### src/rtl/dct_sum_sched_if.sv
// dct_sum_sched_if: handshake and result-buffer bus of the DCT sum sequencer.
//   master : upstream/host side   (drives start, row_valid)
//   slave  : sequencer side       (drives row_ack, issue, coef_sel, row_idx,
//                                  out_we, out_addr, busy, done)
interface dct_sum_sched_if;
    logic       start;
    logic       row_valid;
    logic       row_ack;
    logic       issue;
    logic [2:0] coef_sel;
    logic [2:0] row_idx;
    logic       out_we;
    logic [5:0] out_addr;
    logic       busy;
    logic       done;

    modport master (
        output start, row_valid,
        input  row_ack, issue, coef_sel, row_idx, out_we, out_addr, busy, done
    );

    modport slave (
        input  start, row_valid,
        output row_ack, issue, coef_sel, row_idx, out_we, out_addr, busy, done
    );
endinterface

### src/rtl/dct_sum_sched.sv
// dct_sum_sched: sequences one 8x8 block through the pipelined 8-input DCT
// adder tree. Accepts input rows, steps the basis index through 0..7 per row,
// tracks each issued sum through the adder latency and produces the write
// enable and transposed address ({coef,row}) for the result buffer.
//   clk  : rising-edge clock
//   rst  : synchronous active-high reset
//   bus  : dct_sum_sched_if.slave (start/row_valid in; row_ack, issue,
//          coef_sel, row_idx, out_we, out_addr, busy, done out)
//   LATENCY : issue-to-dct cycles of the adder tree, 1..15
module dct_sum_sched #(
    parameter int unsigned LATENCY = 6
) (
    input  logic            clk,
    input  logic            rst,
    dct_sum_sched_if.slave  bus
);

    localparam int unsigned IDX_W   = 3;
    localparam int unsigned CNT_W   = 7;
    localparam int unsigned LAST_WR = 63;

    typedef enum logic [1:0] {
        S_IDLE,
        S_WAIT_ROW,
        S_ISSUE,
        S_DRAIN
    } state_t;

    state_t             r_state;
    state_t             w_state_nxt;
    logic [IDX_W-1:0]   r_coef;
    logic [IDX_W-1:0]   w_coef_nxt;
    logic [IDX_W-1:0]   r_row;
    logic [IDX_W-1:0]   w_row_nxt;
    logic [CNT_W-1:0]   r_wr_cnt;

    logic [LATENCY-1:0] r_dl_vld;
    logic [IDX_W-1:0]   r_dl_coef [LATENCY];
    logic [IDX_W-1:0]   r_dl_row  [LATENCY];

    logic               w_issue;
    logic               w_start_acc;
    logic               w_out_we;
    logic               w_done;
    logic               w_pending;

    assign w_issue     = (r_state == S_ISSUE);
    assign w_start_acc = (r_state == S_IDLE) && bus.start;
    assign w_out_we    = r_dl_vld[LATENCY-1];
    assign w_done      = w_out_we && (r_wr_cnt == CNT_W'(LAST_WR));

    // Valid entries still travelling that will surface after this cycle.
    always_comb begin
        w_pending = 1'b0;
        for (int i = 0; i < int'(LATENCY) - 1; i++) begin
            w_pending = w_pending | r_dl_vld[i];
        end
    end

    // State register and row/coefficient counters.
    always_ff @(posedge clk) begin
        if (rst) begin
            r_state <= S_IDLE;
            r_coef  <= '0;
            r_row   <= '0;
        end else begin
            r_state <= w_state_nxt;
            r_coef  <= w_coef_nxt;
            r_row   <= w_row_nxt;
        end
    end

    // Next-state logic.
    always_comb begin
        w_state_nxt = r_state;
        w_coef_nxt  = r_coef;
        w_row_nxt   = r_row;
        case (r_state)
            S_IDLE: begin
                w_coef_nxt = '0;
                w_row_nxt  = '0;
                if (bus.start) begin
                    w_state_nxt = S_WAIT_ROW;
                end
            end
            S_WAIT_ROW: begin
                w_coef_nxt = '0;
                if (bus.row_valid) begin
                    w_state_nxt = S_ISSUE;
                end
            end
            S_ISSUE: begin
                // coef wraps to 0 naturally after 7
                w_coef_nxt = r_coef + IDX_W'(1);
                if (r_coef == IDX_W'(7)) begin
                    if (r_row != IDX_W'(7)) begin
                        w_row_nxt   = r_row + IDX_W'(1);
                        w_state_nxt = S_WAIT_ROW;
                    end else begin
                        w_state_nxt = S_DRAIN;
                    end
                end
            end
            S_DRAIN: begin
                // leave on the cycle the last in-flight sum is written
                if (!w_pending) begin
                    w_state_nxt = S_IDLE;
                end
            end
            default: begin
                w_state_nxt = S_IDLE;
            end
        endcase
    end

    // Adder-latency delay line. Payload only advances behind a valid entry,
    // so the last stage keeps the most recent address between writes.
    always_ff @(posedge clk) begin
        if (rst) begin
            r_dl_vld <= '0;
            for (int i = 0; i < int'(LATENCY); i++) begin
                r_dl_coef[i] <= '0;
                r_dl_row[i]  <= '0;
            end
        end else begin
            r_dl_vld[0] <= w_issue;
            if (w_issue) begin
                r_dl_coef[0] <= r_coef;
                r_dl_row[0]  <= r_row;
            end
            for (int i = 1; i < int'(LATENCY); i++) begin
                r_dl_vld[i] <= r_dl_vld[i-1];
                if (r_dl_vld[i-1]) begin
                    r_dl_coef[i] <= r_dl_coef[i-1];
                    r_dl_row[i]  <= r_dl_row[i-1];
                end
            end
        end
    end

    // Result write counter; restarts with each accepted block.
    always_ff @(posedge clk) begin
        if (rst) begin
            r_wr_cnt <= '0;
        end else if (w_start_acc) begin
            r_wr_cnt <= '0;
        end else if (w_out_we) begin
            r_wr_cnt <= r_wr_cnt + CNT_W'(1);
        end
    end

    assign bus.row_ack  = (r_state == S_WAIT_ROW) && bus.row_valid;
    assign bus.issue    = w_issue;
    assign bus.coef_sel = r_coef;
    assign bus.row_idx  = r_row;
    assign bus.out_we   = w_out_we;
    assign bus.out_addr = {r_dl_coef[LATENCY-1], r_dl_row[LATENCY-1]};
    assign bus.busy     = (r_state != S_IDLE);
    assign bus.done     = w_done;

endmodule

### src/flat_wrapper.sv
// flat-port wrapper written by rule: the top's interface ports become plain ports
module dct_sum_sched_flat 
#(
    parameter int unsigned LATENCY = 6
)
  (clk, rst, bus_start, bus_row_valid, bus_row_ack, bus_issue, bus_coef_sel, bus_row_idx, bus_out_we, bus_out_addr, bus_busy, bus_done);
  dct_sum_sched_if bus_i ();
  input  logic clk;
  input  logic rst;
  input wire logic [$bits(bus_i.start)-1:0] bus_start;
  input wire logic [$bits(bus_i.row_valid)-1:0] bus_row_valid;
  output wire logic [$bits(bus_i.row_ack)-1:0] bus_row_ack;
  output wire logic [$bits(bus_i.issue)-1:0] bus_issue;
  output wire logic [$bits(bus_i.coef_sel)-1:0] bus_coef_sel;
  output wire logic [$bits(bus_i.row_idx)-1:0] bus_row_idx;
  output wire logic [$bits(bus_i.out_we)-1:0] bus_out_we;
  output wire logic [$bits(bus_i.out_addr)-1:0] bus_out_addr;
  output wire logic [$bits(bus_i.busy)-1:0] bus_busy;
  output wire logic [$bits(bus_i.done)-1:0] bus_done;
  assign bus_i.start = bus_start;
  assign bus_i.row_valid = bus_row_valid;
  assign bus_row_ack = bus_i.row_ack;
  assign bus_issue = bus_i.issue;
  assign bus_coef_sel = bus_i.coef_sel;
  assign bus_row_idx = bus_i.row_idx;
  assign bus_out_we = bus_i.out_we;
  assign bus_out_addr = bus_i.out_addr;
  assign bus_busy = bus_i.busy;
  assign bus_done = bus_i.done;
  dct_sum_sched #(.LATENCY(LATENCY)) u_core (.clk(clk), .rst(rst), .bus(bus_i));
endmodule
### config.mk
export PLATFORM = asap7
export DESIGN_NAME = dct_sum_sched_flat
export DESIGN_NICKNAME = d
export VERILOG_FILES = /design/src/rtl/dct_sum_sched_if.sv /design/src/rtl/dct_sum_sched.sv /design/src/flat_wrapper.sv
export SDC_FILE = /design/constraint.sdc
export NUM_CORES = 1
export LEC_CHECK = 0
export BUFFER_PORTS_ARGS = -buffer_cell BUFx4_ASAP7_75t_R
export CAP_MARGIN = 25
export CELL_PAD_IN_SITES_DETAIL_PLACEMENT = 1
export CELL_PAD_IN_SITES_GLOBAL_PLACEMENT = 1
export CORE_MARGIN = 2
export CORE_UTILIZATION = 47
export CORNER = BC
export DETAILED_ROUTE_END_ITERATION = 16
export PLACE_DENSITY_LB_ADDON = 0.1
export SLEW_MARGIN = 5
export SYNTH_ARGS = -nofsm -noshare
export SYNTH_HDL_FRONTEND = slang
export SYNTH_SLANG_ARGS = --single-unit
### constraint.sdc
# times in ps, capacitances in fF
create_clock -name clk -period 170 [get_ports clk]
set_input_delay 34 -clock clk [delete_from_list [all_inputs] [get_ports clk]]
set_output_delay 34 -clock clk [all_outputs]
set_load 2 [all_outputs]
### asap7_excerpts/config.mk
# Excerpt of asap7/config.mk
# A value set with ?= is a default, which the design's own settings replace.
export DONT_USE_CELLS          = *x1p*_ASAP7* *xp*_ASAP7*
export DONT_USE_CELLS          += SDF* ICG*
export PLACE_DENSITY ?= 0.60
export MIN_ROUTING_LAYER       ?= M2
export MIN_CLK_ROUTING_LAYER   ?= M4
export MAX_ROUTING_LAYER       ?= M7
### asap7_excerpts/tech.lef
# Excerpt of asap7/lef/asap7_tech_1x_201209.lef
LAYER M1
  TYPE ROUTING ;
  DIRECTION VERTICAL ;
  PITCH 0.036 ;
  WIDTH 0.018 ;
END M1
LAYER M2
  TYPE ROUTING ;
  DIRECTION HORIZONTAL ;
  WIDTH 0.018 ;
  PITCH 0.045 0.036 ;
END M2
LAYER M3
  TYPE ROUTING ;
  DIRECTION VERTICAL ;
  PITCH 0.036 ;
  WIDTH 0.018 ;
END M3
LAYER M4
  TYPE ROUTING ;
  DIRECTION HORIZONTAL ;
  PITCH 0.048 ;
  WIDTH 0.024 ;
END M4
LAYER M5
  TYPE ROUTING ;
  DIRECTION VERTICAL ;
  PITCH 0.048 ;
  WIDTH 0.024 ;
END M5
LAYER M6
  TYPE ROUTING ;
  DIRECTION HORIZONTAL ;
  PITCH 0.064 ;
  WIDTH 0.032 ;
END M6
LAYER M7
  TYPE ROUTING ;
  DIRECTION VERTICAL ;
  PITCH 0.064 ;
  WIDTH 0.032 ;
  TYPE ROUTING ;
  DIRECTION VERTICAL ;
END M7
# Excerpt of asap7/lef/asap7sc7p5t_28_R_1x_220121a.lef
SITE asap7sc7p5t
  CLASS CORE ;
  SIZE 0.054 BY 0.270 ;
END asap7sc7p5t
### asap7_excerpts/setRC.tcl
# Excerpt of asap7/setRC.tcl
# kohm/um and fF/um, for estimates until the routed wires are extracted.
set_layer_rc -layer M2 -resistance 4.62311E-02 -capacitance 1.84542E-01
set_layer_rc -layer M3 -resistance 3.63251E-02 -capacitance 1.53955E-01
set_layer_rc -layer M4 -resistance 2.03083E-02 -capacitance 1.89434E-01
set_layer_rc -layer M5 -resistance 1.93005E-02 -capacitance 1.71593E-01
set_layer_rc -layer M6 -resistance 1.18619E-02 -capacitance 1.76146E-01
set_layer_rc -layer M7 -resistance 1.25311E-02 -capacitance 1.47030E-01
set_wire_rc -signal -resistance 3.23151E-02 -capacitance 1.73323E-01
set_wire_rc -clock -resistance 5.13971E-02 -capacitance 1.44549E-01
### asap7_excerpts/cells.lib
/* Excerpt of the cell library that the flow read, with its values unchanged. It holds, for a
   selection of cell families, the type with the most total area after synthesis (run 1). Some cells
   of the worst setup path after synthesis (run 1) are included. Delay tables are given for some
   arcs of that path, cut to the rows and columns near its slews and loads. The other tables are
   samples, cut to their first index points. Units and nominal conditions, the same in each file,
   are given once. Everything else is left out. */
/* asap7/lib/NLDM/asap7sc7p5t_INVBUF_RVT_FF_nldm_220122.lib.gz */
library (asap7sc7p5t_INVBUF_RVT_FF_nldm_211120) {
  delay_model : table_lookup;
  capacitive_load_unit (1,ff);
  leakage_power_unit : "1pW";
  time_unit : "1ps";
  voltage_unit : "1V";
  nom_temperature : 0;
  nom_voltage : 0.77;
  operating_conditions (PVT_0P77V_0C) {
    process : 1;
    temperature : 0;
    voltage : 0.77;
  }
  lu_table_template (delay_template_7x7_x1) {
    variable_1 : input_net_transition;
    variable_2 : total_output_net_capacitance;
  }
  cell (BUFx2_ASAP7_75t_R) {
    area : 0.0729;
    pin (Y) {
      direction : output;
      function : "A";
      timing () {
        related_pin : "A";
        timing_sense : positive_unate;
        timing_type : combinational;
        cell_fall (delay_template_7x7_x1) {
          index_1 ("10, 20, 40");
          index_2 ("5.76, 11.52");
          values ( \
            "21.0313, 27.9712", \
            "24.1683, 31.066", \
            "29.1814, 36.1697" \
          );
        }
      }
    }
    pin (A) {
      direction : input;
      capacitance : 0.577042;
    }
  }
  cell (INVx1_ASAP7_75t_R) {
    area : 0.04374;
    leakage_power () {
      value : 32.6162;
    }
    pin (Y) {
      direction : output;
      function : "!A";
      timing () {
        related_pin : "A";
        timing_sense : negative_unate;
        timing_type : combinational;
        cell_fall (delay_template_7x7_x1) {
          index_1 ("20, 40");
          index_2 ("0.72, 1.44, 2.88, 5.76");
          values ( \
            "7.4414, 10.1602, 14.3589, 21.2492", \
            "9.35102, 13.0167, 18.6943, 27.2499" \
          );
        }
      }
    }
    pin (A) {
      direction : input;
      capacitance : 0.683716;
    }
  }
}
/* asap7/lib/NLDM/asap7sc7p5t_OA_RVT_FF_nldm_211120.lib.gz */
library (asap7sc7p5t_OA_RVT_FF_nldm_211120) {
  cell (OA211x2_ASAP7_75t_R) {
    area : 0.11664;
    leakage_power () {
      value : 109.87;
    }
    pin (Y) {
      direction : output;
      function : "(A1 * B * C) + (A2 * B * C)";
    }
    pin (A1) {
      direction : input;
      capacitance : 0.541166;
    }
    pin (A2) {
      direction : input;
      capacitance : 0.570419;
    }
    pin (B) {
      direction : input;
      capacitance : 0.437017;
    }
    pin (C) {
      direction : input;
      capacitance : 0.447261;
    }
  }
}
/* asap7/lib/NLDM/asap7sc7p5t_SIMPLE_RVT_FF_nldm_211120.lib.gz */
library (asap7sc7p5t_SIMPLE_RVT_FF_nldm_250407) {
  lu_table_template (delay_template_7x7) {
    variable_1 : input_net_transition;
    variable_2 : total_output_net_capacitance;
  }
  cell (AND5x1_ASAP7_75t_R) {
    area : 0.11664;
    pin (Y) {
      direction : output;
      function : "(A * B * C * D * E)";
      timing () {
        related_pin : "E";
        timing_sense : positive_unate;
        timing_type : combinational;
        cell_rise (delay_template_7x7) {
          index_1 ("10, 20");
          index_2 ("5.76, 11.52, 23.04");
          values ( \
            "43.8972, 59.8088, 90.289", \
            "44.9093, 60.8201, 91.3055" \
          );
        }
      }
    }
    pin (A) {
      direction : input;
      capacitance : 0.565781;
    }
    pin (B) {
      direction : input;
      capacitance : 0.521039;
    }
    pin (C) {
      direction : input;
      capacitance : 0.519626;
    }
    pin (D) {
      direction : input;
      capacitance : 0.519304;
    }
    pin (E) {
      direction : input;
      capacitance : 0.560405;
    }
  }
  cell (NAND2x1_ASAP7_75t_R) {
    area : 0.08748;
    cell_leakage_power : 73.0228;
    leakage_power () {
      value : 73.0228;
    }
    pin (Y) {
      direction : output;
      function : "(!A) + (!B)";
    }
    pin (A) {
      direction : input;
      capacitance : 1.07898;
    }
    pin (B) {
      direction : input;
      capacitance : 1.08055;
    }
  }
  cell (NAND3x1_ASAP7_75t_R) {
    area : 0.16038;
    pin (Y) {
      direction : output;
      function : "(!A) + (!B) + (!C)";
      timing () {
        related_pin : "A";
        timing_sense : negative_unate;
        timing_type : combinational;
        cell_rise (delay_template_7x7) {
          index_1 ("20, 40, 80");
          index_2 ("0.72, 1.44");
          values ( \
            "11.1919, 13.8669", \
            "14.7761, 18.2424", \
            "20.2389, 24.7138" \
          );
        }
      }
    }
    pin (A) {
      direction : input;
      capacitance : 1.42068;
    }
    pin (B) {
      direction : input;
      capacitance : 1.38196;
    }
    pin (C) {
      direction : input;
      capacitance : 1.33341;
    }
  }
}
/* asap7/lib/NLDM/asap7sc7p5t_SEQ_RVT_FF_nldm_220123.lib */
library (asap7sc7p5t_SEQ_RVT_FF_nldm_220123) {
  lu_table_template (delay_template_7x7) {
    variable_1 : input_net_transition;
    variable_2 : total_output_net_capacitance;
  }
  power_lut_template (passive_power_template_7x1) {
    variable_1 : input_transition_time;
  }
  cell (DFFHQNx1_ASAP7_75t_R) {
    area : 0.2916;
    leakage_power () {
      value : 150.698;
    }
    pin (QN) {
      direction : output;
      function : "IQN";
      timing () {
        related_pin : "CLK";
        timing_sense : non_unate;
        timing_type : rising_edge;
        cell_rise (delay_template_7x7) {
          index_1 ("5, 10");
          index_2 ("2.88, 5.76, 11.52");
          values ( \
            "42.5329, 51.6495, 67.6078", \
            "44.0722, 53.2093, 69.1807" \
          );
        }
      }
    }
    pin (CLK) {
      direction : input;
      capacitance : 0.52201;
      internal_power () {
        when : "(!D * !QN)";
        fall_power (passive_power_template_7x1) {
          index_1 ("5, 10");
          values ( \
            "0.729938, 0.724046" \
          );
        }
      }
    }
    pin (D) {
      direction : input;
      capacitance : 0.62135;
    }
    ff (IQN,IQNN) {
      clocked_on : "CLK";
      next_state : "!D";
    }
  }
}
## Cells and area after synthesis (run 1), for the excerpt's cell types

Cells by type:

| library cell | count | area (um^2) |
|---|---|---|
| DFFHQNx1 | 57 | 16.621 |
| OA211x2 | 40 | 4.666 |
| NAND2x1 | 34 | 2.974 |
| INVx1 | 50 | 2.187 |
| BUFx2 | 11 | 0.802 |
| AND5x1 | 3 | 0.350 |
| NAND3x1 | 1 | 0.160 |
| types not in the excerpt (20) | 57 | 5.919 |
| all cells | 253 | 33.680 |

## Cell delays on the worst setup path before layout (run 1)

No wires, ideal clock.

| launch | value |
|---|---|
| path kind | register to register |
| launch clock arrival | 0.0 ps |

Arc by arc:

| library cell | timing arc | transitions | input transition (ps) | fanout | output load (fF) | cell delay (ps) |
|---|---|---|---|---|---|---|
| DFFHQNx1 | CLK -> QN | rise -> rise | 0.0 | 5 | 5.03 | 47.8 |
| INVx1 | A -> Y | rise -> fall | 37.9 | 3 | 2.27 | 15.9 |
| BUFx2 | A -> Y | fall -> fall | 19.7 | 10 | 6.94 | 25.5 |
| NAND3x1 | A -> Y | fall -> rise | 20.3 | 2 | 1.17 | 12.9 |
| AND5x1 | E -> Y | rise -> rise | 17.3 | 1 | 0.62 | 30.4 |

| end of the path | value |
|---|---|
| arrival | 132.5 ps |
| required time | 155.1 ps |
| setup slack | 22.5 ps |

==> results of run 1 <==
## report_power, final
part | total [mW] | switching (mW) | internal (mW)
sequential | 0.532 | 0.00834 | 0.524
clock | 0.362 | 0.194 | 0.169
combinational | 0.116 | 0.0543 | 0.0621
## path summary, 6_finish.rpt
kind                                            to  slack (ps)  cells past startpoint
worst max register to register  u_core.r_wr_cnt[4]          18                      4
worst min-delay path            u_core.r_dl_vld[3]           3                      2
worst max-delay path                   bus_row_ack         -13                      4
worst min register to register  u_core.r_wr_cnt[6]          48                      2
## final cells by class
type | instances | area [sq um] | share of cell area (%)
clock inverter | 4 | 0.292 | 0.702
timing repair buffer | 57 | 5.44 | 13.1
clock buffer | 12 | 1.20 | 2.88
multi-input combinational | 132 | 13.9 | 33.4
inverter | 51 | 2.32 | 5.58
tap | 60 | 1.75 | 4.21
sequential | 57 | 16.7 | 40.1
## registers in the layout (all words and copies together) (netlist names)
signal and count:
u_core.r_dl_coef 18, u_core.r_dl_row 18, u_core.r_wr_cnt 7, u_core.r_dl_vld 6
u_core.bus.coef_sel 3, u_core.bus.row_idx 3, u_core.r_state 2
## layer usage
layer  part of all wire, %  track usage, %  up-vias
M1                       -               -      945
M2                      41            9.38     1176
M3                      49            9.23       51
M4                     6.8            2.06       18
M5                     2.4            1.76        0
M6                       0               0        0
M7                       0               0        -
## kinds of logic after synthesis
family                    after synthesis
xor gates and xnor gates                3
buffers and inverters                  64
AOI/OAI and AO/OA                      56
DFF                                    57
and+or+nand+nor                        73
## cells in the final DEF (no fill, tap or decap), types with 2 or more instances in the layout
cell type and instances:
NAND2x1 34, AND4x1 2, NOR2x1 8, AND2x2 4, DFFHQNx1 54, BUFx12 2, NOR3x1 2, INVx1 46
DFFHQNx2 3, AND5x1 3, BUFx6f 2, BUFx4 15, INVx3 5, BUFx3 36, OA211x2 40, AO21x1 9
AND3x1 6, OR4x1 2, BUFx4f 4, OR3x2 2, OAI21x1 3, OR5x1 2, BUFx2 10, OR3x1 5
INVx2 4, XOR2x2 2, OA21x2 2
## worst reg2reg max path, stage delays in order (launching register included)
cell	delay, ps
DFFHQNx2	46
BUFx3	19
OR5x1	38
XOR2x2	28
AND2x2	14
## per-stage QoR
stage	cell area (sq um)	worst slack, ps
finish	41.5	-12.8
global route	41.5	-19.4
CTS	40.5	-15.4
detailed placement	37.8	21.2
global placement	37.8	21.5
floorplan	33.7	22.5
## timing repair
item | CTS | global route
pin swaps | 6 | 3
setup endpoints to repair | 7 | 8
setup buffers | 11 | 11
hold buffers | 0 | 0
gates resized for setup | 11 | 4
==> impl_results.md, run 1 <==
- Core ar.: 67.8 sq um
- Fillers: 500
- Clock slew seen by the registers of the worst setup and hold paths: 23 ps
- Overflow after GRT: 0
- Total negative slack: -26.2 ps
- Post-synthesis xor/xnor area fraction: 1.43%
- Clk_skew: between 3 and 4 ps
- Adder-cell share of the synthesized area: 0%
- Syn-to-layout area delta: 23.2%
- Synth Register Bits: between 50 and 60
- Compound-Gate Fraction of Synth Area: 19.2%
- DR WL M4: 39 um
- Post-synthesis sequential area ratio: between 40% and 50%
- PD cells: 24400 mW/mm^2
- Top cells by area, synth: DFFHQNx1 49%, OA211x2 14%, NAND2x1 8.8%
- Detailed Place HPWL: 390 um
- Fin crit share: 108%
- CP required: about 140 ps
- M2 Wirelength: 237 um
- Crit-path cells: INVx2 > OR3x1 > INVx1 > BUFx4f
- Post-synthesis simple-gate area fraction: 20.4%
- Post-synth top cells: 57 x DFFHQNx1, 50 x INVx1, 40 x OA211x2
- Worst path slowest cell: DFFHQNx1
- VDD IR-drop max: 0.00559 V
- First-pass GRT wire length: 929 um
- Least-Margin Pin Slew: roughly 35 ps
- Clk sinks: 57
- NumNets Final: 312
- Max-slew violation count: 0
- Outcome: finished, violations left
- Number of global-route vias before repair: approximately 2100
- Initial drt markers: 90
- Hold Startpoint: rst
- Post-synth top area share: 49.4%
- ANT nets after route: 0
- # IOs: 21
- Hold Violations, Final: 0
- CTS H-tree lvls: 3
- Biggest area consumer among synthesized cells: DFFHQNx1
- Placed insts: 335
- RePlAce Congestion: 0.533
- MaxCap Viol Count: 0
- Worst-Skew Late Latency: 43 ps
- Avg Inst Size Synth: 0.133 sq um
- Mapped Cells: 253
- Worst r2r src: u_core.r_wr_cnt[0]
- Drt pass-1 iters: 3
- Synth unique cells: 27
- N_diodes: 0
- Die area: 155 sq um
- CTS buffer count: 9
- Clock Tree Buf Depth: 2
- Top delay family on crit path: flip-flops
- Worst path arrival time: around 150 ps
- Layout cell share with drive strength beyond 1: 43.5%
- Critical Path Source: u_core.r_state[1]
- CTS tree: done
- Vias: 2190
- Die Wd: 12.5 um
- Relative slew slack: 89.1%
- Vias per cell: roughly 5.9
- Lkg Pwr: 28.7 nW
- Total Power: 1.01 mW
- Root buffer cell: BUFx2
- Synthesized Nets: 257
- Critical path buffers and inverters: 3
- Fin util: approximately 60%
- Pin count of the biggest net entering global routing: 25
- WL/cell: approximately 1.5 um
- Gr usage total: 4.60%
- RSZ-0062 raised after global routing: true
- Main synth FF type: DFFHQNx1
- Max frequency: 5.47 GHz
- Vert. Die Dim: 12.5 um
- Largest stage delay, worst path: 46 ps
- Syn. warnings: 1
- # DRC: 0
- Crit path kind: flip-flop to primary output
- Initial Util: 49.7%
- CP Max Fanout: 4
- Port Buffers: 20
- Failing checks: negative setup slack
- Crit end category: primary output
- Post-route minimum period: 183 ps
- Hold crit path type: input port to flip-flop
- Final wirelength: 576 um
- DR WL M3: between 200 and 300 um
- Crit start category: flip-flop
- Netlist Area Pre-Place: 33.7 sq um
- Fin cells: approximately 370
- Hold_ws: 3.29 ps
- Fraction of registers with async set/reset: 0%
- Setup-failing EPs final: 3
- Largest family of logic cells by synthesized area: simple AND/OR/NAND/NOR gates
- Row Count: 30
- Final worst setup slack: -12.8 ps
- Most frequent cell after synthesis: DFFHQNx1
(Power assumes the default switching activity.)
==> run 2: changes to the inputs <==
--- a/config.mk
+++ b/config.mk
@@ -7,11 +7,12 @@
 export LEC_CHECK = 0
 export BUFFER_PORTS_ARGS = -buffer_cell BUFx4_ASAP7_75t_R
 export CAP_MARGIN = 25
-export CELL_PAD_IN_SITES_DETAIL_PLACEMENT = 1
-export CELL_PAD_IN_SITES_GLOBAL_PLACEMENT = 1
+export CELL_PAD_IN_SITES_DETAIL_PLACEMENT = 0
+export CELL_PAD_IN_SITES_GLOBAL_PLACEMENT = 2
 export CORE_MARGIN = 2
-export CORE_UTILIZATION = 47
+export CORE_UTILIZATION = 41
 export CORNER = BC
+export CTS_BUF_LIST = BUFx2_ASAP7_75t_R
 export DETAILED_ROUTE_END_ITERATION = 16
 export PLACE_DENSITY_LB_ADDON = 0.1
 export SLEW_MARGIN = 5
==> impl_results.md, run 2 (synthesized netlist as in run 1, its figures left out) <==
- N_diodes: 0
- Setup-failing EPs final: 3
- Syn-to-layout area delta: 20.3%
- Clk_skew: 4.23 ps
- Worst-Skew Late Latency: 44 ps
- Die area: 171 sq um
- Drt pass-1 iters: 3
- Pin count of the biggest net entering global routing: 38
- CP required: roughly 140 ps
- Relative slew slack: 87.6%
- Initial Util: 43.5%
- # DRC: 0
- Sw frac: 27.2%
- MaxCap Viol Count: 0
- Hold crit path type: input port to flip-flop
- Number of global-route vias before repair: 1973
- Die Wd: 13.1 um
- Total Power: 909 uW
- DR WL M3: 238 um
- Port Buffers: 20
- # IOs: 21
- Vert. Die Dim: 13.1 um
- RePlAce Congestion: between 0.5 and 0.6
- Row Count: 32
- Fin util: 52.3%
- Least-Margin Pin Slew: 39.7 ps
- Crit start category: flip-flop
- PD cells: roughly 22000 mW/mm^2
- First-pass GRT wire length: 885 um
- Overflow after GRT: 0
- Vias per cell: 5.63
- Int Pwr: 662 uW
- RSZ-0062 raised after global routing: true
- Worst slack at placement: 21.9 ps
- Max frequency: 5.60 GHz
- Crit path kind: flip-flop to primary output
- CP Max Fanout: 4
- Worst path arrival time: about 140 ps
- Layout cell share with drive strength beyond 1: 41.3%
- CTS tree: done
- Final worst setup slack: -8.60 ps
- Total negative slack: -18.8 ps
- Gate power share: 11.8%
- Fin crit share: 105%
- Vias: 2078
- CTS H-tree lvls: 3
- Clock slew seen by the registers of the worst setup and hold paths: 22 ps
- Root buffer cell: BUFx2
- Final wirelength: 527 um
- Clock share of power: a little under 30%
- Lkg Pwr: 27.5 nW
- Initial drt markers: 70
- Gr usage total: 4.01%
- Post-route minimum period: 179 ps
- Number of hold buffers added after cts: 0
- DR WL M4: 33 um
- Max-slew violation count: 0
- Switching power: 247 uW
- Core ar.: slightly below 80 sq um
- Crit end category: primary output
- Commonest non-fill, non-tap cell in the layout: DFFHQNx1
- Clk sinks: 57
- Detailed Place HPWL: 352 um
- Clock Tree Buf Depth: 2
- Outcome: finished, violations left
- M2 Wirelength: ~240 um
- NumNets Final: 305
- Most frequent cells in the layout: 56 x DFFHQNx1, 46 x INVx1, 40 x OA211x2
- Sequential fraction of design power: 58.6%
- ANT nets after route: 0
- VDD IR-drop max: 0.00428 V
- WL/cell: 1.43 um
- Failing checks: negative setup slack
- CTS buffer count: 9
- Hold Violations, Final: 0
- Largest registers: u_core.r_dl_coef x18, u_core.r_dl_row x18, u_core.r_wr_cnt x7
- Hold_ws: approximately 3.2 ps
==> run 2: changes by cell type in the layout (fill, tap and decap cells not counted) <==
cell      change
BUFx4         +1
INVx2         +7
DFFHQNx1      +2
BUFx2         -1
INVx3         -5
BUFx6f        +1
DFFHQNx2      -2
BUFx3         -8
BUFx4f        -1
BUFx12        -2
==> run 2: final timing paths <==
| path | startpoint | end | slack, ps | cells after the start |
|---|---|---|---|---|
| setup / recovery | u_core.r_state[0] | bus_row_ack | -9 | 3 |
| hold / removal | rst | u_core.r_dl_vld[2] | 3 | 2 |
| setup reg to reg | u_core.bus.coef_sel[0] | u_core.bus.row_idx[1] | 17 | 4 |
| hold reg to reg | u_core.r_wr_cnt[6] | u_core.r_wr_cnt[6] | 48 | 2 |
==> run 2: area by class of cell <==
cell class,instances,area (sq um)
Sequential cell,57,16.6
Fill cell,437,36.9
Clock inverter,6,0.350
Multi-Input combinational cell,132,13.9
Clock buffer,9,0.656
Timing Repair Buffer,50,4.87
Tap cell,64,1.87
Inverter,51,2.30
==> run 2: power groups by stage <==
stage | sequential (mW) | clock (mW) | combinational [mW]
floorplan | 0.553 | 0 | 0.0773
global placement | 0.554 | 0 | 0.0962
detailed placement | 0.554 | 0 | 0.0960
CTS | 0.533 | 0.273 | 0.109
global route | 0.533 | 0.287 | 0.113
finish | 0.533 | 0.268 | 0.108
==> run 2: per-layer routing <==
| layer | up-vias | global-route usage (%) | share of wire [%] |
|---|---|---|---|
| M1 | 930 | - | - |
| M2 | 1086 | 9.15 | 45 |
| M3 | 42 | 7.01 | 45 |
| M4 | 20 | 1.80 | 6.3 |
| M5 | 0 | 1.82 | 3.4 |
| M6 | 0 | 0 | 0 |
| M7 | - | 0 | 0 |
==> run 2: worst max-delay path: stages (launching register included) <==
cell      delay [ps]
DFFHQNx2          52
OR3x1             26
INVx1              8
BUFx4f            13
==> run 2: what timing repair did <==
action / 4_1_cts / 5_1_grt
pin swaps: 5 / 4
gates cloned: 0 / 0
endpoints found under the setup margin: 7 / 8
gates resized for setup: 9 / 2
setup buffers: 13 / 5
==> run 2: metrics by stage <==
stage / area, sq um / instances
final: 40.5 / 369
after global routing: 40.5 / 369
after CTS: 40.2 / 365
after detailed placement: 37.8 / 337
after global placement: 37.8 / 337
after floorplan: 33.7 / 253
